This design was run with a modified .lib file in place of the original IHP SG13G2 PDK's. Gate delays, capacitances and power were changed (see the excerpt below), so these are not the results of the original IHP SG13G2. The PDK's .lef, .gds and wire RC files are unchanged.

===== src/rtl/alu_seq_core.sv =====
// alu_seq_core
//   Sequential ALU for switch/button boards. Operand A and then operand B are
//   loaded from a shared bus on synchronised rising edges of the go button.
//   Single-cycle ops finish in EXEC. MUL and DIV iterate one bit per clock
//   in ITER. The result and flags are held for the LED/7-segment logic.
//
//   state | meaning
//   ------+------------------------------------------------------------
//   0     | LOAD_A : wait for go edge, capture data_in into a_q
//   1     | LOAD_B : wait for go edge, capture data_in into b_q, latch op
//   2     | EXEC   : single-cycle op, write y/flags, pulse done
//   3     | ITER   : MUL/DIV, WIDTH cycles with busy=1, then write y/flags
//   4     | SHOW   : hold result, go edge returns to LOAD_A
//
// Ports
//   clk, reset_n        clock, asynchronous active-low reset
//   go, clear           raw button levels (asynchronous)
//   data_in [W]         operand bus
//   op [4]              operation code, latched together with B
//   a_q, b_q [W]        operand registers
//   y [2W]              result register
//   zero/carry/ovf/neg  status flags
//   err                 divide-by-zero flag
//   busy                high while MUL/DIV iterates
//   done                one-cycle pulse when a result is written
//   state [3]           FSM encoding
module alu_seq_core #(
  parameter int WIDTH       = 8,
  parameter int SYNC_STAGES = 2
) (
  input  logic                 clk,
  input  logic                 reset_n,
  input  logic                 go,
  input  logic                 clear,
  input  logic [WIDTH-1:0]     data_in,
  input  logic [3:0]           op,
  output logic [WIDTH-1:0]     a_q,
  output logic [WIDTH-1:0]     b_q,
  output logic [2*WIDTH-1:0]   y,
  output logic                 zero,
  output logic                 carry,
  output logic                 ovf,
  output logic                 neg,
  output logic                 err,
  output logic                 busy,
  output logic                 done,
  output logic [2:0]           state
);

  localparam int W  = WIDTH;
  localparam int W2 = 2 * WIDTH;
  localparam int CW = $clog2(WIDTH);
  localparam int M  = WIDTH - 1;

  typedef enum logic [2:0] {
    LOAD_A = 3'd0,
    LOAD_B = 3'd1,
    EXEC   = 3'd2,
    ITER   = 3'd3,
    SHOW   = 3'd4
  } state_t;

  state_t st;
  assign state = st;

  // Button synchronisers and rising-edge detect
  logic [SYNC_STAGES-1:0] go_sync;
  logic [SYNC_STAGES-1:0] clr_sync;
  logic                   go_d;
  logic                   clr_d;
  logic                   go_edge;
  logic                   clear_edge;

  always_ff @(posedge clk or negedge reset_n) begin
    if (!reset_n) begin
      go_sync  <= '0;
      clr_sync <= '0;
      go_d     <= 1'b0;
      clr_d    <= 1'b0;
    end else begin
      go_sync  <= {go_sync[SYNC_STAGES-2:0], go};
      clr_sync <= {clr_sync[SYNC_STAGES-2:0], clear};
      go_d     <= go_sync[SYNC_STAGES-1];
      clr_d    <= clr_sync[SYNC_STAGES-1];
    end
  end

  assign go_edge    = go_sync[SYNC_STAGES-1] & ~go_d;
  assign clear_edge = clr_sync[SYNC_STAGES-1] & ~clr_d;

  // Latched op, iteration counter and MUL/DIV working register
  logic [3:0]    op_q;
  logic [CW-1:0] cnt;
  logic [W2-1:0] work;

  // MUL step: work = {partial high, remaining multiplier}; add A then shift right
  logic [W:0]    mul_sum;
  logic [W2-1:0] mul_next;
  assign mul_sum  = {1'b0, work[W2-1:W]} + (work[0] ? {1'b0, a_q} : '0);
  assign mul_next = {mul_sum, work[W-1:1]};

  // DIV step: work = {remainder, dividend/quotient}; restoring shift-subtract
  logic [W:0]    div_sh;
  logic [W:0]    div_diff;
  logic          div_ge;
  logic [W-1:0]  div_rem;
  logic [W2-1:0] div_next;
  assign div_sh   = {work[W2-1:W], work[W-1]};
  assign div_diff = div_sh - {1'b0, b_q};
  assign div_ge   = (div_sh >= {1'b0, b_q});
  assign div_rem  = div_ge ? div_diff[W-1:0] : div_sh[W-1:0];
  assign div_next = {div_rem, work[W-2:0], div_ge};

  logic [W2-1:0] iter_next;
  logic          div_zero;
  logic [W2-1:0] iter_final;
  assign iter_next  = (op_q == 4'd14) ? mul_next : div_next;
  assign div_zero   = (op_q == 4'd15) && (b_q == '0);
  assign iter_final = div_zero ? {a_q, {W{1'b1}}} : iter_next;

  // Single-cycle datapath
  logic [W:0]      sum_ext;
  logic [W:0]      dif_ext;
  logic [W:0]      inc_ext;
  logic [W:0]      dec_ext;
  logic [CW-1:0]   amt;
  logic [W:0]      shl_ext;
  logic [W:0]      shr_ext;
  logic [W:0]      sar_ext;
  logic [W2-1:0]   rol_ext;
  logic [W2-1:0]   ror_ext;

  assign sum_ext = {1'b0, a_q} + {1'b0, b_q};
  assign dif_ext = {1'b0, a_q} - {1'b0, b_q};
  assign inc_ext = {1'b0, a_q} + {{W{1'b0}}, 1'b1};
  assign dec_ext = {1'b0, a_q} - {{W{1'b0}}, 1'b1};
  assign amt     = CW'(int'(b_q) % WIDTH);
  // Shifts carry one guard bit so the last bit shifted out lands there
  assign shl_ext = {1'b0, a_q} << amt;
  assign shr_ext = {a_q, 1'b0} >> amt;
  assign sar_ext = $signed({a_q, 1'b0}) >>> amt;
  assign rol_ext = {a_q, a_q} << amt;
  assign ror_ext = {a_q, a_q} >> amt;

  logic [W-1:0] r_res;
  logic         r_c;
  logic         r_v;
  logic         r_wy;

  always_comb begin
    r_res = '0;
    r_c   = 1'b0;
    r_v   = 1'b0;
    r_wy  = 1'b1;
    case (op_q)
      4'd0: begin
        r_res = sum_ext[W-1:0];
        r_c   = sum_ext[W];
        r_v   = (a_q[M] == b_q[M]) && (sum_ext[M] != a_q[M]);
      end
      4'd1, 4'd11: begin
        r_res = dif_ext[W-1:0];
        r_c   = dif_ext[W];
        r_v   = (a_q[M] != b_q[M]) && (dif_ext[M] != a_q[M]);
        r_wy  = (op_q == 4'd1);
      end
      4'd2:  r_res = a_q & b_q;
      4'd3:  r_res = a_q | b_q;
      4'd4:  r_res = a_q ^ b_q;
      4'd5:  r_res = ~a_q;
      4'd6: begin
        r_res = shl_ext[W-1:0];
        r_c   = shl_ext[W];
      end
      4'd7: begin
        r_res = shr_ext[W:1];
        r_c   = shr_ext[0];
      end
      4'd8: begin
        r_res = sar_ext[W:1];
        r_c   = sar_ext[0];
      end
      4'd9:  r_res = rol_ext[W2-1:W];
      4'd10: r_res = ror_ext[W-1:0];
      4'd12: begin
        r_res = inc_ext[W-1:0];
        r_c   = inc_ext[W];
        r_v   = ~a_q[M] & inc_ext[M];
      end
      4'd13: begin
        r_res = dec_ext[W-1:0];
        r_c   = dec_ext[W];
        r_v   = a_q[M] & ~dec_ext[M];
      end
      default: r_wy = 1'b0;
    endcase
  end

  // Main FSM with registered outputs
  always_ff @(posedge clk or negedge reset_n) begin
    if (!reset_n) begin
      st    <= LOAD_A;
      a_q   <= '0;
      b_q   <= '0;
      y     <= '0;
      zero  <= 1'b0;
      carry <= 1'b0;
      ovf   <= 1'b0;
      neg   <= 1'b0;
      err   <= 1'b0;
      busy  <= 1'b0;
      done  <= 1'b0;
      op_q  <= '0;
      cnt   <= '0;
      work  <= '0;
    end else begin
      done <= 1'b0;
      if (clear_edge) begin
        st    <= LOAD_A;
        a_q   <= '0;
        b_q   <= '0;
        y     <= '0;
        zero  <= 1'b0;
        carry <= 1'b0;
        ovf   <= 1'b0;
        neg   <= 1'b0;
        err   <= 1'b0;
        busy  <= 1'b0;
        cnt   <= '0;
      end else begin
        case (st)
          LOAD_A: begin
            if (go_edge) begin
              a_q <= data_in;
              st  <= LOAD_B;
            end
          end
          LOAD_B: begin
            if (go_edge) begin
              b_q  <= data_in;
              op_q <= op;
              if (op == 4'd14 || op == 4'd15) begin
                work <= (op == 4'd14) ? {{W{1'b0}}, data_in} : {{W{1'b0}}, a_q};
                cnt  <= CW'(WIDTH - 1);
                busy <= 1'b1;
                st   <= ITER;
              end else begin
                st <= EXEC;
              end
            end
          end
          EXEC: begin
            if (r_wy) y <= {{W{1'b0}}, r_res};
            zero  <= (r_res == '0);
            neg   <= r_res[M];
            carry <= r_c;
            ovf   <= r_v;
            err   <= 1'b0;
            done  <= 1'b1;
            st    <= SHOW;
          end
          ITER: begin
            work <= iter_next;
            if (cnt == '0) begin
              y     <= iter_final;
              zero  <= (iter_final == '0);
              neg   <= (op_q == 4'd14) ? iter_final[W2-1] : 1'b0;
              carry <= 1'b0;
              ovf   <= 1'b0;
              err   <= div_zero;
              busy  <= 1'b0;
              done  <= 1'b1;
              st    <= SHOW;
            end else begin
              cnt <= cnt - 1'b1;
            end
          end
          SHOW: begin
            if (go_edge) st <= LOAD_A;
          end
          default: st <= LOAD_A;
        endcase
      end
    end
  end

endmodule


===== config.mk =====
export PLATFORM = ihp-sg13g2
export DESIGN_NAME = alu_seq_core
export DESIGN_NICKNAME = d
export VERILOG_FILES = /design/src/rtl/alu_seq_core.sv
export SDC_FILE = /design/constraint.sdc
export NUM_CORES = 1
export LEC_CHECK = 0
export ABC_CLOCK_PERIOD_IN_PS = 2900
export BUFFER_PORTS_ARGS = -buffer_cell sg13g2_buf_2
export CAP_MARGIN = 15
export CORE_MARGIN = 18
export CORE_UTILIZATION = 44
export DETAILED_ROUTE_END_ITERATION = 8
export LIB_FILES = /design/modified/sg13g2_stdcell_typ_1p20V_25C.lib
export PLACE_DENSITY = 0.59
export SLEW_MARGIN = 15
export SYNTH_ARGS = -nofsm -noshare
export SYNTH_HDL_FRONTEND = slang
export SYNTH_SLANG_ARGS = --single-unit

===== constraint.sdc =====
create_clock -name clk -period 2.9 [get_ports clk]
set_input_delay 0.58 -clock clk [delete_from_list [all_inputs] [get_ports clk]]
set_output_delay 0.58 -clock clk [all_outputs]
set_load 0.02 [all_outputs]

===== ihp-sg13g2_excerpts/config.mk =====
# Some lines of ihp-sg13g2/config.mk
# A value set with ?= is a default, which the design's own settings replace.
export DONT_USE_CELLS += \
sg13g2_lgcp_1 \
sg13g2_sighold \
sg13g2_slgcp_1 \
sg13g2_dfrbp_2
export IO_PLACER_V ?= Metal2
export IO_PLACER_H ?= Metal3
export CORE_MARGIN ?= 17.5
export PLACE_DENSITY ?= 0.65
export MIN_ROUTING_LAYER    ?= Metal2
export MAX_ROUTING_LAYER    ?= Metal5

===== ihp-sg13g2_excerpts/tech.lef =====
# Some lines of ihp-sg13g2/lef/sg13g2_tech.lef
LAYER Metal1
  TYPE ROUTING ;
  DIRECTION HORIZONTAL ;
  PITCH 0.42 ;
  WIDTH 0.16 ;
END Metal1
LAYER Metal2
  TYPE ROUTING ;
  DIRECTION VERTICAL ;
  PITCH 0.48 ;
  WIDTH 0.20 ;
END Metal2
LAYER Metal3
  TYPE ROUTING ;
  DIRECTION HORIZONTAL ;
  PITCH 0.42 ;
  WIDTH 0.20 ;
END Metal3
LAYER Metal4
  TYPE ROUTING ;
  DIRECTION VERTICAL ;
  PITCH 0.48 ;
  WIDTH 0.20 ;
END Metal4
LAYER Metal5
  TYPE ROUTING ;
  DIRECTION HORIZONTAL ;
  PITCH 0.42 ;
  WIDTH 0.20 ;
END Metal5
# Some lines of ihp-sg13g2/lef/sg13g2_stdcell.lef
SITE CoreSite
  CLASS CORE ;
  SIZE 0.48 BY 3.78 ;
END CoreSite

===== ihp-sg13g2_excerpts/setRC.tcl =====
# Some lines of ihp-sg13g2/setRC.tcl
# Resistance in kohm and capacitance in pF, per um of wire. Final timing uses extracted values instead.
set_layer_rc -layer Metal2 -resistance 2.53519E-03 -capacitance 1.69121E-04
set_layer_rc -layer Metal3 -resistance 1.54329E-03 -capacitance 1.82832E-04
set_layer_rc -layer Metal4 -resistance 6.31424E-04 -capacitance 1.66454E-04
set_layer_rc -layer Metal5 -resistance 6.84051E-04 -capacitance 8.57431E-05
set_wire_rc -signal -resistance 2.07259E-03 -capacitance 1.73072E-04
set_wire_rc -clock -resistance 2.48603E-03 -capacitance 1.44812E-04

===== ihp-sg13g2_excerpts/modified/cells.lib =====
/* modified .lib (not the original values) */
/* An excerpt, not the whole library; the values are the modified ones that the flow read. Cells:
   for some kinds of gate, the type with the most instances after synthesis of run 1. Some cells of
   the worst setup path after synthesis of run 1 are included. Delay tables are given for some arcs
   of that path, cut to the rows and columns near its slews and loads. Of an arc's conditions, only
   those that set its delay on the path are kept. The other tables are samples, cut to their first
   index points. Everything else is left out. */
/* /design/modified/sg13g2_stdcell_typ_1p20V_25C.lib (modified) */
library (sg13g2_stdcell_typ_1p20V_25C) {
  delay_model : table_lookup;
  capacitive_load_unit (1,pf);
  leakage_power_unit : "1pW";
  time_unit : "1ns";
  voltage_unit : "1V";
  nom_voltage : 1.2;
  power_lut_template (POWER_7x7ds1) {
    variable_1 : input_transition_time;
    variable_2 : total_output_net_capacitance;
  }
  lu_table_template (TIMING_DELAY_7x7ds1) {
    variable_1 : input_net_transition;
    variable_2 : total_output_net_capacitance;
  }
  power_lut_template (passive_POWER_7x1ds1) {
    variable_1 : input_transition_time;
  }
  cell (sg13g2_a21oi_1) {
    area : 9.072;
    cell_leakage_power : 74.41;
    pin (Y) {
      direction : "output";
      function : "!((A1*A2)+B1)";
    }
    pin (A1) {
      direction : "input";
      capacitance : 0.00283308;
      rise_capacitance : 0.00280676;
      fall_capacitance : 0.0028594;
    }
    pin (A2) {
      direction : "input";
      capacitance : 0.00286652;
      rise_capacitance : 0.00291007;
      fall_capacitance : 0.00282297;
    }
    pin (B1) {
      direction : "input";
      capacitance : 0.00270559;
      rise_capacitance : 0.00277187;
      fall_capacitance : 0.00263932;
    }
  }
  cell (sg13g2_a221oi_1) {
    area : 14.5152;
    pin (Y) {
      direction : "output";
      function : "!((A1*A2)+(B1*B2)+C1)";
      timing () {
        related_pin : "B1";
        timing_sense : negative_unate;
        timing_type : combinational;
        when : "(A1 * !A2 * B2 * !C1)";
        cell_rise (TIMING_DELAY_7x7ds1) {
          index_1 ("0.0186, 0.0966");
          index_2 ("0.001, 0.0234, 0.039");
          values ( \
            "0.120249, 0.373252, 0.546572", \
            "0.153852, 0.410697, 0.584769" \
          );
        }
      }
    }
    pin (A1) {
      direction : "input";
      capacitance : 0.00278856;
      rise_capacitance : 0.00276477;
      fall_capacitance : 0.00281234;
    }
    pin (A2) {
      direction : "input";
      capacitance : 0.00282232;
      rise_capacitance : 0.00286771;
      fall_capacitance : 0.00277694;
    }
    pin (B1) {
      direction : "input";
      capacitance : 0.00274906;
      rise_capacitance : 0.00274124;
      fall_capacitance : 0.00275688;
    }
    pin (B2) {
      direction : "input";
      capacitance : 0.00283935;
      rise_capacitance : 0.00290013;
      fall_capacitance : 0.00277858;
    }
    pin (C1) {
      direction : "input";
      capacitance : 0.00268455;
      rise_capacitance : 0.00275737;
      fall_capacitance : 0.00261172;
    }
  }
  cell (sg13g2_and2_1) {
    area : 9.072;
    cell_leakage_power : 115.592;
    pin (X) {
      direction : "output";
      function : "(A*B)";
      timing () {
        related_pin : "A";
        timing_sense : positive_unate;
        timing_type : combinational;
        cell_rise (TIMING_DELAY_7x7ds1) {
          index_1 ("0.0186, 0.0966, 0.174");
          index_2 ("0.001, 0.0234, 0.039");
          values ( \
            "0.0550269, 0.112118, 0.148392", \
            "0.0817444, 0.139643, 0.175854", \
            "0.0992771, 0.157862, 0.19426" \
          );
        }
      }
    }
    pin (A) {
      direction : "input";
      capacitance : 0.00256799;
      rise_capacitance : 0.00256981;
      fall_capacitance : 0.00256615;
    }
    pin (B) {
      direction : "input";
      capacitance : 0.00256148;
      rise_capacitance : 0.00261539;
      fall_capacitance : 0.00250757;
    }
  }
  cell (sg13g2_buf_1) {
    area : 7.2576;
    cell_leakage_power : 45.23;
    pin (X) {
      direction : "output";
      function : "A";
    }
    pin (A) {
      direction : "input";
      capacitance : 0.00212759;
      rise_capacitance : 0.00215517;
      fall_capacitance : 0.00210001;
    }
  }
  cell (sg13g2_buf_2) {
    area : 9.072;
    pin (X) {
      direction : "output";
      function : "A";
      timing () {
        related_pin : "A";
        timing_sense : positive_unate;
        timing_type : combinational;
        cell_rise (TIMING_DELAY_7x7ds1) {
          index_1 ("0.0186, 0.0966, 0.174, 0.3294");
          index_2 ("0.001, 0.0468, 0.078");
          values ( \
            "0.0740102, 0.166587, 0.224356", \
            "0.123431, 0.217434, 0.275141", \
            "0.155408, 0.251366, 0.309161", \
            "0.201685, 0.303226, 0.36008" \
          );
        }
      }
    }
    pin (A) {
      direction : "input";
      capacitance : 0.0024621;
      rise_capacitance : 0.00250322;
      fall_capacitance : 0.00242099;
    }
  }
  cell (sg13g2_dfrbpq_1) {
    area : 48.9888;
    cell_leakage_power : 285.889;
    pin (Q) {
      direction : "output";
      function : "IQ";
      timing () {
        related_pin : "CLK";
        timing_sense : non_unate;
        timing_type : rising_edge;
        cell_rise (TIMING_DELAY_7x7ds1) {
          index_1 ("0.0186, 0.0966");
          index_2 ("0.0234, 0.039, 0.0648");
          values ( \
            "0.241496, 0.28871, 0.367049", \
            "0.283075, 0.330416, 0.408364" \
          );
        }
      }
    }
    pin (CLK) {
      direction : "input";
      capacitance : 0.00304665;
      rise_capacitance : 0.00326629;
      fall_capacitance : 0.0027904;
      internal_power () {
        rise_power (passive_POWER_7x1ds1) {
          index_1 ("0.0186, 0.0966");
          values ( \
            "0.0133666, 0.0128992" \
          );
        }
      }
    }
    pin (D) {
      direction : "input";
      capacitance : 0.00156158;
      rise_capacitance : 0.00155048;
      fall_capacitance : 0.00157269;
    }
    pin (RESET_B) {
      direction : "input";
      capacitance : 0.00559533;
      rise_capacitance : 0.00560625;
      fall_capacitance : 0.00558622;
    }
    ff (IQ,IQN) {
      clear : "RESET_B'";
      clocked_on : "CLK";
      next_state : "D";
    }
  }
  cell (sg13g2_inv_1) {
    area : 5.4432;
    cell_leakage_power : 45.3623;
    pin (Y) {
      direction : "output";
      function : "!(A)";
    }
    pin (A) {
      direction : "input";
      capacitance : 0.00260938;
      rise_capacitance : 0.00265647;
      fall_capacitance : 0.0025623;
    }
  }
  cell (sg13g2_inv_4) {
    area : 10.8864;
    pin (Y) {
      direction : "output";
      function : "!(A)";
      timing () {
        related_pin : "A";
        timing_sense : negative_unate;
        timing_type : combinational;
        cell_fall (TIMING_DELAY_7x7ds1) {
          index_1 ("0.0186, 0.0966, 0.174");
          index_2 ("0.001, 0.0936, 0.156");
          values ( \
            "0.0219572, 0.0973543, 0.144373", \
            "0.0431734, 0.158864, 0.210014", \
            "0.0539108, 0.204696, 0.265095" \
          );
        }
      }
    }
    pin (A) {
      direction : "input";
      capacitance : 0.0102112;
      rise_capacitance : 0.0103943;
      fall_capacitance : 0.010028;
    }
  }
  cell (sg13g2_mux2_1) {
    area : 18.144;
    cell_leakage_power : 155.194;
    pin (X) {
      direction : "output";
      function : "(!S*A0)+(S*A1)";
      timing () {
        related_pin : "S";
        timing_sense : negative_unate;
        timing_type : combinational;
        when : "(A0 * !A1)";
        cell_rise (TIMING_DELAY_7x7ds1) {
          index_1 ("0.0186, 0.0966");
          index_2 ("0.001, 0.0234");
          values ( \
            "0.135208, 0.216221", \
            "0.17417, 0.255305" \
          );
        }
      }
    }
    pin (A0) {
      direction : "input";
      capacitance : 0.0025303;
      rise_capacitance : 0.00256894;
      fall_capacitance : 0.00249165;
    }
    pin (A1) {
      direction : "input";
      capacitance : 0.002625;
      rise_capacitance : 0.00266348;
      fall_capacitance : 0.00258651;
    }
    pin (S) {
      direction : "input";
      capacitance : 0.00459578;
      rise_capacitance : 0.0046379;
      fall_capacitance : 0.00455367;
    }
  }
  cell (sg13g2_nand2_1) {
    area : 7.2576;
    cell_leakage_power : 34.1232;
    pin (Y) {
      direction : "output";
      function : "!(A*B)";
      internal_power () {
        related_pin : "B";
        rise_power (POWER_7x7ds1) {
          index_1 ("0.0186, 0.0966, 0.174");
          index_2 ("0.001, 0.0234, 0.039");
          values ( \
            "0.00297313, 0.00319801, 0.00316039", \
            "0.00274062, 0.00299052, 0.00299844", \
            "0.00291794, 0.00289653, 0.00295309" \
          );
        }
      }
    }
    pin (A) {
      direction : "input";
      capacitance : 0.00291479;
      rise_capacitance : 0.00295692;
      fall_capacitance : 0.00287266;
    }
    pin (B) {
      direction : "input";
      capacitance : 0.0030079;
      rise_capacitance : 0.00312699;
      fall_capacitance : 0.0028888;
    }
  }
  cell (sg13g2_nand2b_1) {
    area : 9.072;
    pin (Y) {
      direction : "output";
      function : "!(!A_N*B)";
      timing () {
        related_pin : "A_N";
        timing_sense : positive_unate;
        timing_type : combinational;
        cell_rise (TIMING_DELAY_7x7ds1) {
          index_1 ("0.174, 0.3294, 0.6408");
          index_2 ("0.001, 0.0234");
          values ( \
            "0.0947628, 0.154079", \
            "0.121141, 0.182451", \
            "0.156782, 0.223609" \
          );
        }
      }
    }
    pin (A_N) {
      direction : "input";
      capacitance : 0.0022646;
      rise_capacitance : 0.00229482;
      fall_capacitance : 0.00223438;
    }
    pin (B) {
      direction : "input";
      capacitance : 0.00305562;
      rise_capacitance : 0.00317515;
      fall_capacitance : 0.00293611;
    }
  }
  cell (sg13g2_nor2_1) {
    area : 7.2576;
    cell_leakage_power : 54.7295;
    pin (Y) {
      direction : "output";
      function : "!(A+B)";
      timing () {
        related_pin : "A";
        timing_sense : negative_unate;
        timing_type : combinational;
        cell_rise (TIMING_DELAY_7x7ds1) {
          index_1 ("0.0186, 0.0966");
          index_2 ("0.001, 0.0234, 0.039");
          values ( \
            "0.0432063, 0.178105, 0.270577", \
            "0.0675789, 0.210161, 0.302945" \
          );
        }
      }
    }
    pin (A) {
      direction : "input";
      capacitance : 0.00343597;
      rise_capacitance : 0.00340376;
      fall_capacitance : 0.00346817;
    }
    pin (B) {
      direction : "input";
      capacitance : 0.00329854;
      rise_capacitance : 0.00338183;
      fall_capacitance : 0.00321523;
    }
  }
  cell (sg13g2_o21ai_1) {
    area : 9.072;
    cell_leakage_power : 77.2504;
    pin (Y) {
      direction : "output";
      function : "!((A1+A2)*B1)";
      timing () {
        related_pin : "A2";
        timing_sense : negative_unate;
        timing_type : combinational;
        cell_fall (TIMING_DELAY_7x7ds1) {
          index_1 ("0.0186, 0.0966, 0.174");
          index_2 ("0.001, 0.0234, 0.039");
          values ( \
            "0.0326376, 0.110949, 0.164224", \
            "0.0519294, 0.140055, 0.194018", \
            "0.0624752, 0.164051, 0.220572" \
          );
        }
      }
      internal_power () {
        related_pin : "B1";
        rise_power (POWER_7x7ds1) {
          index_1 ("0.0186, 0.0966, 0.174");
          index_2 ("0.001, 0.0234");
          values ( \
            "0.00198506, 0.00258703", \
            "0.00180529, 0.00231037", \
            "0.00197909, 0.00214082" \
          );
        }
      }
    }
    pin (A1) {
      direction : "input";
      capacitance : 0.00337155;
      rise_capacitance : 0.00346418;
      fall_capacitance : 0.00327892;
    }
    pin (A2) {
      direction : "input";
      capacitance : 0.0033406;
      rise_capacitance : 0.00352754;
      fall_capacitance : 0.00315366;
    }
    pin (B1) {
      direction : "input";
      capacitance : 0.00320963;
      rise_capacitance : 0.00329962;
      fall_capacitance : 0.00311964;
    }
  }
  cell (sg13g2_or2_1) {
    area : 9.072;
    cell_leakage_power : 88.4691;
    pin (X) {
      direction : "output";
      function : "(A+B)";
      timing () {
        related_pin : "A";
        timing_sense : positive_unate;
        timing_type : combinational;
        cell_rise (TIMING_DELAY_7x7ds1) {
          index_1 ("0.0186, 0.0966");
          index_2 ("0.001, 0.0234");
          values ( \
            "0.0620034, 0.134575", \
            "0.102883, 0.176031" \
          );
        }
      }
    }
    pin (A) {
      direction : "input";
      capacitance : 0.00199969;
      rise_capacitance : 0.00199203;
      fall_capacitance : 0.00200733;
    }
    pin (B) {
      direction : "input";
      capacitance : 0.00186067;
      rise_capacitance : 0.00190266;
      fall_capacitance : 0.00181867;
    }
  }
  cell (sg13g2_xnor2_1) {
    area : 14.5152;
    cell_leakage_power : 83.7498;
    pin (Y) {
      direction : "output";
      function : "!(A^B)";
      timing () {
        related_pin : "A";
        timing_sense : non_unate;
        timing_type : combinational;
        cell_rise (TIMING_DELAY_7x7ds1) {
          index_1 ("0.0186, 0.0966, 0.174");
          index_2 ("0.001, 0.0234, 0.039");
          values ( \
            "0.0614676, 0.210649, 0.312272", \
            "0.0925897, 0.246999, 0.349033", \
            "0.111923, 0.278395, 0.381311" \
          );
        }
      }
    }
    pin (A) {
      direction : "input";
      capacitance : 0.00500339;
      rise_capacitance : 0.00503293;
      fall_capacitance : 0.00497385;
    }
    pin (B) {
      direction : "input";
      capacitance : 0.0045286;
      rise_capacitance : 0.00454755;
      fall_capacitance : 0.00450964;
    }
  }
}

Results with the modified .lib:
# Use of the excerpt's cells after synthesis of run 1
# cell_type n total_area_um2
set synth_cells_by_type {}
lappend synth_cells_by_type {nand2_1 145 1052.4}
lappend synth_cells_by_type {o21ai_1 121 1097.7}
lappend synth_cells_by_type {a21oi_1 94 852.8}
lappend synth_cells_by_type {nor2_1 88 638.7}
lappend synth_cells_by_type {buf_1 84 609.6}
lappend synth_cells_by_type {dfrbpq_1 71 3478.2}
lappend synth_cells_by_type {mux2_1 45 816.5}
lappend synth_cells_by_type {a221oi_1 41 595.1}
lappend synth_cells_by_type {inv_1 41 223.2}
lappend synth_cells_by_type {nand2b_1 38 344.7}
lappend synth_cells_by_type {xnor2_1 24 348.4}
lappend synth_cells_by_type {and2_1 18 163.3}
lappend synth_cells_by_type {buf_2 17 154.2}
lappend synth_cells_by_type {or2_1 11 99.8}
lappend synth_cells_by_type {inv_4 2 21.8}
lappend synth_cells_by_type {{other types (19)} 209 2308.9}
lappend synth_cells_by_type {{all cells} 1049 12805.2}

# Worst setup path after synthesis of run 1, arc by arc
# No wires, ideal clock.
dict set report synth_launch {
  kind {flip-flop to flip-flop}
  launch_clk_at_ns 0.0000
}
# cell_type arc edges in_slew_ns load_pF cell_delay_ns
set synth_arcs {}
lappend synth_arcs {dfrbpq_1 {CLK -> Q} {rise -> rise} 0.0000 0.0282 0.2461}
lappend synth_arcs {buf_8 {A -> X} {rise -> rise} 0.1333 0.0355 0.1574}
lappend synth_arcs {inv_4 {A -> Y} {rise -> fall} 0.0476 0.0270 0.0552}
lappend synth_arcs {a221oi_1 {A1 -> Y} {fall -> rise} 0.0423 0.0025 0.1624}
lappend synth_arcs {buf_2 {A -> X} {rise -> rise} 0.1301 0.0156 0.1676}
lappend synth_arcs {o21ai_1 {A2 -> Y} {rise -> fall} 0.0626 0.0028 0.0502}
lappend synth_arcs {a221oi_1 {A2 -> Y} {fall -> rise} 0.0522 0.0090 0.2558}
lappend synth_arcs {nand2b_1 {A_N -> Y} {rise -> rise} 0.2289 0.0082 0.1233}
lappend synth_arcs {buf_8 {A -> X} {rise -> rise} 0.0646 0.0279 0.1172}
lappend synth_arcs {a21oi_1 {A1 -> Y} {rise -> fall} 0.0388 0.0046 0.0789}
lappend synth_arcs {mux2_1 {S -> X} {fall -> rise} 0.0837 0.0055 0.1840}
lappend synth_arcs {nand4_1 {A -> Y} {rise -> fall} 0.0486 0.0028 0.0725}
lappend synth_arcs {a221oi_1 {B1 -> Y} {fall -> rise} 0.0653 0.0027 0.1595}
lappend synth_arcs {a21o_1 {A2 -> X} {rise -> rise} 0.1329 0.0016 0.1651}
dict set report synth_path_end {
  t_arrival_ns 1.9952
  t_required_ns 2.7700
  path_slack_ns 0.7748
}

Results with the modified .lib:
==> metrics.txt, run 1 <==
DRT antenna net count=0; initial antenna violation count=0; Power per Cell Area=about 440 mW/mm²; Placer Congestion=0.566; Ant. Diodes=0; CP arrival=between 2000 and 3000 ps; DP Cell Count=1136; # hold bufs at CTS=0; yosys warns=1; HP Start=clr_sync[0]; Hold Slack=213 ps; post-synthesis sequential area ratio=around 27%; leakage=492 nW; clock network power share=25.9%; period utilisation layout=roughly nine tenths; DRT Wirelength=36.9 mm; Synth top area share=27.2%; Setup Skew=approximately 21 ps; Mapped Area=0.0128 mm²; crit path max fanout=8; fmax=385 MHz; # rows=44; port buffer count=57; Synth area leader=dfrbpq_1; Critical path origin=b_q[1]; cells after synthesis=around 1.0k; setup TNS=0 ps; Avg Inst Size Synth=12.2 µm²; R2R Path Start=b_q[1]; die width=207 µm; tap cell count=0; Chip Height=207 µm; clk root buf=buf_8; Slew @ Worst Pin=887 ps; Floorplan Core Area=0.0283 mm²; highest-count cells in the layout ignoring fill and taps=nand2_1 (145), buf_1 (125), o21ai_1 (121); Int Pwr=4.24 mW; Peak VDD IR=0.00768 V; Sw Ratio=about a third; CP Launch Type=flop; Vias=8151; Max Cap Viol=0; Critical Path RT=3170 ps; drt wl/cell=about 32 µm; CTS sink count=71; Slew HR=between 60% and 70%; switching power=approximately 2.0 mW; Area Growth Syn to Fin=12.2%; max-fanout violation count=1; # IOs=58; Post-route DRC=0; GRT Residual Overflow=0; Overall Power=6.28 mW; Fin. Hold Viols=0; layout net count=1171; outcome=finished with violations; H-tree levels=4; failing checks=fanout limit; Seq pwr share=33.4%; crit end category=flop; RSZ-0062 raised after global routing=false; CP Class=flop to flop; cell family with most CP delay=compound AO/OA/AOI/OAI gates; commonest non-fill, non-tap cell in the layout=nand2_1; Core Util, Final=50.8%; CP max stage cell=dfrbpq_1; clk buf depth=2; first-pass GRT wire length=about 55 mm; vias in the first global route=8038; share of cells above drive strength 1=8.78%; placed instance area=0.0135 mm²; Hold Path Class=flop to flop; initial DRC count=between 500 and 600; GR Util All Layers=11.5%; Post-Layout Cell Count=1162; Final WS setup=303 ps; Post-CTS Resized=0; fin. max-slew vios=0; Reg clk slew, reported paths=40 ps; Clk Latency, worst-skew pair=about 400 ps; CTS tree=done; Initial Util=45.3%; cell breakdown of the critical path=inv_4 -> buf_1 -> buf_1 -> mux2_1 -> nor2b_1 -> a221oi_1 -> a21o_1 -> nand4_1 -> a221oi_1 -> nand4_1 -> o21ai_1 -> a21o_1; pin count of the biggest net entering global routing=17; Worst path max stage delay=290 ps; die area=0.0427 mm²; endpoints failing setup=0; hpwl dp=approximately 30 mm; Post-Layout Inst Area=roughly 0.014 mm²; pre-CTS WS=379 ps; TritonRoute pass-1 iters=5; combinational power share=approximately two fifths; post-CTS setup buffer count=0; worst path bufs/invs=3; Synth area leaders=dfrbpq_1 (27%), o21ai_1 (8.6%), nand2_1 (8.2%); Synth Net Count=about 1.1k; synthesis-stage register bit count=71; fin crit period=2600 ps; Inserted Clock Buffers=17; vias per cell=between 7 and 8; distinct cell type count after synthesis=34
synthesized netlist by cell type:
library cell,instances
inv_4,2
nand3b_1,6
nor3_1,26
buf_8,3
or2_1,11
dfrbpq_1,71
or4_1,3
nand2b_1,38
nor4_1,14
xnor2_1,24
xor2_1,7
nand4_1,20
or3_1,3
and2_1,18
a21oi_1,94
nor3_2,2
buf_1,84
inv_1,41
buf_2,17
a21o_1,22
a21oi_2,2
nand2_1,145
nand2b_2,1
nand3_1,34
buf_4,2
a221oi_1,41
nor2_1,88
and3_1,7
a22oi_1,22
mux2_1,45
nor4_2,1
nor2b_1,30
and4_1,4
o21ai_1,121
layer usage:
metal | wire (µm) | vias up | part of all wire [%] | global-route usage, %
Metal5 | 51 | - | 0.14 | 0
Metal4 | 2030 | 10 | 5.5 | 0.480
Metal3 | 18300 | 336 | 50 | 20.3
Metal2 | 16500 | 3871 | 45 | 25.6
Metal1 | - | 3934 | - | -
state kept, by name, indices dropped and copies added (netlist names), 2 cells and up:
signal / cells
op_q: 4
a_q: 8
clr_sync: 2
go_sync: 2
work: 16
cnt: 3
y: 16
state: 3
b_q: 8
power groups by stage:
stage	Sequential, mW	Clock, mW	Combinational (mW)
after floorplan	2.04	0	1.88
after global routing	2.12	1.68	2.76
after global placement	2.11	0	2.50
final	2.10	1.63	2.55
after detailed placement	2.12	0	2.49
after CTS	2.10	1.64	2.50
path summary, 6_finish.rpt:
kind / endpoint / slack [ps] / depth (start not counted)
min: clr_sync[1] / 210 / 0
max reg2reg: zero / 300 / 12
max: zero / 300 / 12
min in group asynchronous: clr_sync[0] / 430 / 1
max in group asynchronous: b_q[5] / 1580 / 3
min reg2reg: clr_sync[1] / 210 / 0
cell type report:
| type | count | area [µm²] |
|---|---|---|
| multi-input cells | 829 | 8220 |
| flip-flops and latches | 71 | 3480 |
| repair buffers | 193 | 1540 |
| clock buffers | 26 | 880 |
| fillers | 1756 | 13900 |
| inverters | 43 | 245 |
cells by family (layout without fill, tap and decap cells):
| kind of cell | Yosys count | after routing | share of synthesized area, % |
|---|---|---|---|
| AO/OA/AOI/OAI | 302 | 302 | 24.2 |
| buffers and inverters | 149 | 262 | 8.66 |
| flip-flops | 71 | 71 | 27.2 |
| AND/OR/NAND/NOR | 451 | 451 | 30.1 |
| XOR/XNOR | 31 | 31 | 3.51 |
| multiplexers | 45 | 45 | 6.38 |
(Power assumes the default switching activity.)
==> run 2, diff against run 1 <==
--- a/config.mk
+++ b/config.mk
@@ -5,14 +5,14 @@
 export SDC_FILE = /design/constraint.sdc
 export NUM_CORES = 1
 export LEC_CHECK = 0
-export ABC_CLOCK_PERIOD_IN_PS = 2900
+export ABC_CLOCK_PERIOD_IN_PS = 2100
 export BUFFER_PORTS_ARGS = -buffer_cell sg13g2_buf_2
 export CAP_MARGIN = 15
 export CORE_MARGIN = 18
 export CORE_UTILIZATION = 44
 export DETAILED_ROUTE_END_ITERATION = 8
 export LIB_FILES = /design/modified/sg13g2_stdcell_typ_1p20V_25C.lib
-export PLACE_DENSITY = 0.59
+export PLACE_DENSITY = 0.62
 export SLEW_MARGIN = 15
 export SYNTH_ARGS = -nofsm -noshare
 export SYNTH_HDL_FRONTEND = slang
==> constraint.sdc (replaced) <==
create_clock -name clk -period 2.1 [get_ports clk]
set_input_delay 0.42 -clock clk [delete_from_list [all_inputs] [get_ports clk]]
set_output_delay 0.42 -clock clk [all_outputs]
set_load 0.02 [all_outputs]
Results with the modified .lib:
==> metrics.txt, run 2 (synthesis gave the netlist of run 1 again) <==
Hold Path Class=primary input to flop; Critical Path RT=2370 ps (-800 ps); CP Launch Type=flop; drt wl/cell=28.3 µm (-11%); first-pass GRT wire length=59.7 mm (+7.5%); Metal2 usage=28.2% (+2.6 points); period utilisation layout=108% (+19 points); die width=207 µm (unchanged); Floorplan Core Area=0.0283 mm² (unchanged); Final WS setup=-177 ps (-480 ps); Post-Layout Inst Area=0.0169 mm² (+18%); Power per Cell Area=585 mW/mm² (+34%); RSZ-0062 raised after global routing=true; GR Util Metal4=0.522% (+0.042 points); Ant. Diodes=0 (unchanged); layout net count=1401 (+20%); GRT Residual Overflow=0 (unchanged); placed instance area=0.0153 mm² (+14%); Vias=9034 (+11%); clk buf depth=2 (unchanged); tap cell count=0 (unchanged); Area Growth Syn to Fin=32.0%; port buffer count=57 (unchanged); TritonRoute pass-1 iters=7 (+2); # IOs=58 (unchanged); Inserted Clock Buffers=17 (unchanged); Slew HR=77.5% (+13 points); crit path max fanout=8 (unchanged); vias in the first global route=8822 (+9.8%); multi-input combinational cell area=0.00841 mm² (+2.3%); Initial Util=45.3% (unchanged); CP arrival=2540 ps (-320 ps); CTS tree=done; highest-count cells in the layout ignoring fill and taps=buf_1 (284), nand2_1 (143), o21ai_1 (121); Post-route DRC=0 (unchanged); outcome=finished with violations; Slew @ Worst Pin=565 ps (-322 ps); CP Class=flop to flop; pin count of the biggest net entering global routing=17 (unchanged); vias per cell=6.46 (-7.9%); Core Util, Final=59.8% (+9.0 points); register area=0.00350 mm² (+0.52%); largest registers=work (16), y (16); fin crit period=2280 ps (-320 ps); Fin. Hold Viols=0 (unchanged); Reg clk slew, reported paths=40 ps (about the same); max-fanout violation count=1 (unchanged); DRT Wirelength=39.6 mm (+7.4%); share of cells above drive strength 1=16.2% (+7.4 points); Placer Congestion=0.572 (+1.1%); Chip Height=207 µm (unchanged); H-tree levels=4 (unchanged); failing checks=fanout limit, setup timing; die area=0.0427 mm² (unchanged); GRT busiest layer=Metal2; Clk Latency, worst-skew pair=400 ps (about the same); # rows=44 (unchanged); Overall Power=9.88 mW (+58%); DP Cell Count=1340 (+18%); CTS sink count=71 (unchanged); leakage=421 nW (-14%); fmax=439 MHz (+14%); Peak VDD IR=0.0149 V (+94%); initial antenna violation count=0 (unchanged); clk root buf=buf_8; GR Util All Layers=12.3% (+0.81 points); DRT antenna net count=0 (unchanged); Post-Layout Cell Count=1398 (+20%); fin. max-slew vios=0 (unchanged); Setup Skew=9.59 ps (-11.3 ps); crit end category=flop; initial DRC count=718 (+29%); Max Cap Viol=0 (unchanged); Metal3 Use GR=21.1% (+0.81 points); commonest non-fill, non-tap cell in the layout=buf_1; number of fill cells=1642 (-6.5%); hpwl dp=31.9 mm (+6.3%); endpoints failing setup=15 (+15)
==> run 2: cell types whose count changed in the layout (fill, tap and decap cells not counted), moves of 9 or more <==
cell	change
dfrbpq_2	+10
a21oi_2	+9
buf_2	+46
buf_8	+24
buf_1	+159
dfrbpq_1	-10
a21oi_1	-9
==> run 2: final cells by class <==
type	instances	area share, %
clock buffer	32	5.46
sequential	71	20.7
multi-input combinational	829	49.7
timing repair buffer	423	22.7
inverter	43	1.48
==> run 2: worst paths after layout <==
check / endpoint / cells past startpoint / slack [ps] / startpoint
max: zero / 11 / -180 / b_q[0]
min: go_sync[0] / 1 / 130 / go
max reg2reg: zero / 11 / -180 / b_q[0]
min reg2reg: clr_sync[1] / 0 / 210 / clr_sync[0]
max in group asynchronous: b_q[7] / 3 / 1210 / reset_n
min in group asynchronous: cnt[2] / 1 / 330 / reset_n
==> run 2: worst max-delay path: stages (launching register included) <==
cell      delay (ps)
dfrbpq_2         270
buf_16           150
buf_1            140
mux2_1           260
mux2_1           190
a221oi_1         190
a21o_1           200
nand4_1          160
nor4_2           200
nand4_1          160
o21ai_1          120
a21o_1           110
==> run 2: metal layers <==
layer | wire, µm | share of wire (%)
Metal5 | 28 | 0.071
Metal4 | 2620 | 6.6
Metal3 | 19000 | 48
Metal2 | 17900 | 45
==> run 2: report_power, final <==
group | switching (mW) | internal (mW) | total [mW]
Combinational | 2.38 | 2.30 | 4.67
Clock | 0.500 | 1.79 | 2.29
Sequential | 0.244 | 2.68 | 2.92
Total | 3.12 | 6.76 | 9.88
==> run 2: what timing repair did <==
item | 4_1_cts | 5_1_grt
pin swaps | 26 | 40
endpoints found under the setup margin | 15 | 27
gates resized for setup | 33 | 48
hold buffers | 0 | 0
setup buffers | 12 | 15
==> run 2: per-stage QoR <==
stage	TNS, ps	setup WS [ps]	hold slack, ps
after global routing	-3740	-293	87.0
after global placement	-854	-186	202
after floorplan	0	3.46	201
after CTS	-290	-102	114
after detailed placement	-1110	-204	202
final	-977	-177	127
==> run 3, diff against run 2 <==
--- a/config.mk
+++ b/config.mk
@@ -6,13 +6,13 @@
 export NUM_CORES = 1
 export LEC_CHECK = 0
 export ABC_CLOCK_PERIOD_IN_PS = 2100
-export BUFFER_PORTS_ARGS = -buffer_cell sg13g2_buf_2
 export CAP_MARGIN = 15
 export CORE_MARGIN = 18
-export CORE_UTILIZATION = 44
+export CORE_UTILIZATION = 40
 export DETAILED_ROUTE_END_ITERATION = 8
+export DONT_BUFFER_PORTS = 1
 export LIB_FILES = /design/modified/sg13g2_stdcell_typ_1p20V_25C.lib
-export PLACE_DENSITY = 0.62
+export PLACE_DENSITY = 0.55
 export SLEW_MARGIN = 15
 export SYNTH_ARGS = -nofsm -noshare
 export SYNTH_HDL_FRONTEND = slang
Results with the modified .lib:
==> metrics.txt, run 3 (synthesis gave the netlist of run 1 again) <==
H-tree levels=4 (unchanged); # IOs=58 (unchanged); tap cell count=0 (unchanged); commonest non-fill, non-tap cell in the layout=buf_1; Placer Congestion=0.575 (+0.58%); fin. max-slew vios=0 (unchanged); Post-Layout Cell Count=1350 (-3.4%); CTS sink count=71 (unchanged); Floorplan Core Area=0.0317 mm² (+12%); CP Class=flop to flop; Slew HR=76.1% (-1.3 points); fmax=444 MHz (+1.1%); Fin. Hold Viols=0 (unchanged); Ant. Diodes=0 (unchanged); CP Launch Type=flop; endpoints failing setup=13 (-2); leakage=546 nW (+30%); cell family with most CP delay=compound AO/OA/AOI/OAI gates; initial DRC count=634 (-12%); outcome=finished with violations; clk buf depth=2 (unchanged); cell breakdown of the critical path=buf_8 -> buf_4 -> mux2_1 -> mux2_1 -> nor2b_1 -> a221oi_1 -> a21o_1 -> nand4_1 -> a221oi_1 -> a221oi_1 -> mux2_1; GR Util All Layers=11.5% (-0.75 points); crit path max fanout=6 (-2); CP max stage cell=a221oi_1; highest-count cells in the layout ignoring fill and taps=buf_1 (280), nand2_1 (141), o21ai_1 (121); Setup Skew=18.5 ps (+8.92 ps); max-fanout violation count=1 (unchanged); Reg clk slew, reported paths=40 ps (about the same); die area=0.0462 mm² (+8.2%); worst path bufs/invs=2 (unchanged); Slew @ Worst Pin=598 ps (+33.0 ps); vias in the first global route=8704 (-1.3%); Chip Height=215 µm (+4.0%); period utilisation layout=107% (-1.2 points); pin count of the biggest net entering global routing=72 (+55); Hold Slack=49.6 ps (-77.5 ps); failing checks=fanout limit, setup timing; Area Growth Syn to Fin=28.9%; # rows=47 (+6.8%); Post-route DRC=0 (unchanged); Peak VDD IR=0.0144 V (-3.1%); hpwl dp=32.3 mm (+1.2%); Clk Latency, worst-skew pair=400 ps (about the same); DP Cell Count=1287 (-4.0%); Vias=8720 (-3.5%); DRT Wirelength=40.1 mm (+1.2%); crit end category=flop; DRT antenna net count=0 (unchanged); Inserted Clock Buffers=17 (unchanged); RSZ-0062 raised after global routing=true; vias per cell=6.46 (about the same); first-pass GRT wire length=59.9 mm (+0.41%); Critical Path RT=2370 ps (about the same); Max Cap Viol=0 (unchanged); TritonRoute pass-1 iters=5 (-2); share of cells above drive strength 1=12.9% (-3.3 points); CTS tree=done; die width=215 µm (+4.0%); Final WS setup=-152 ps (+25.7 ps); initial antenna violation count=0 (unchanged); Power per Cell Area=597 mW/mm² (+2.2%); port buffer count=0 (-100%); fin crit period=2250 ps (-25.7 ps); GRT Residual Overflow=0 (unchanged); clk root buf=buf_8; setup TNS=-950 ps (+26.6 ps); largest registers=work (16), y (16); drt wl/cell=29.7 µm (+4.8%); pre-CTS WS=-532 ps (-329 ps); Initial Util=40.4% (-4.9 points); Hold Path Class=primary input to flop; number of fill cells=1948 (+19%); Worst path max stage delay=260 ps (about the same); CP arrival=2520 ps (-20 ps); layout net count=1353 (-3.4%)
==> run 3: final cells by class <==
cell class,count,area [µm²],share of cell area [%]
inverters,43,252,1.53
clock buffers,32,924,5.60
flip-flops and latches,71,3490,21.2
multi-input cells,829,8380,50.8
repair buffers,375,3460,20.9
==> run 3: path summary, 6_finish.rpt <==
check,startpoint,to,slack [ps],depth (start not counted)
min in group asynchronous,reset_n,clr_sync[1],130,0
setup reg to reg,b_q[0],y[5],-150,11
hold / removal,clear,clr_sync[0],50,0
setup / recovery,b_q[0],y[5],-150,11
hold reg to reg,clr_sync[0],clr_sync[1],220,0
max in group asynchronous,reset_n,b_q[1],1910,0
==> run 3: metrics by stage <==
stage          area, µm²  utilization (%)  power (mW)
4_1_cts            16100             50.8        9.56
3_3_place_gp       14800             46.7        7.08
6_report           16500             52.0        9.85
2_1_floorplan      12800                -        5.41
5_1_grt            16500             52.0        10.3
3_5_place_dp       14800             46.8        7.07
==> run 3: power by group <==
part / internal [mW] / switching [mW]
clock network: 1.79 / 0.511
logic: 2.30 / 2.33
registers: 2.67 / 0.246
==> run 3: metal layers <==
layer | global-route usage, % | vias to the layer above | wire [µm]
Metal1 | - | 4301 | -
Metal2 | 25.9 | 4071 | 17900
Metal3 | 20.6 | 337 | 19900
Metal4 | 0.0863 | 11 | 2220
Metal5 | 0 | - | 68
==> run 3: repair_timing <==
item	CTS	global route
pin swaps	24	48
setup buffers	16	21
hold buffers	0	0
setup endpoints to repair	15	28
resized for setup	47	47
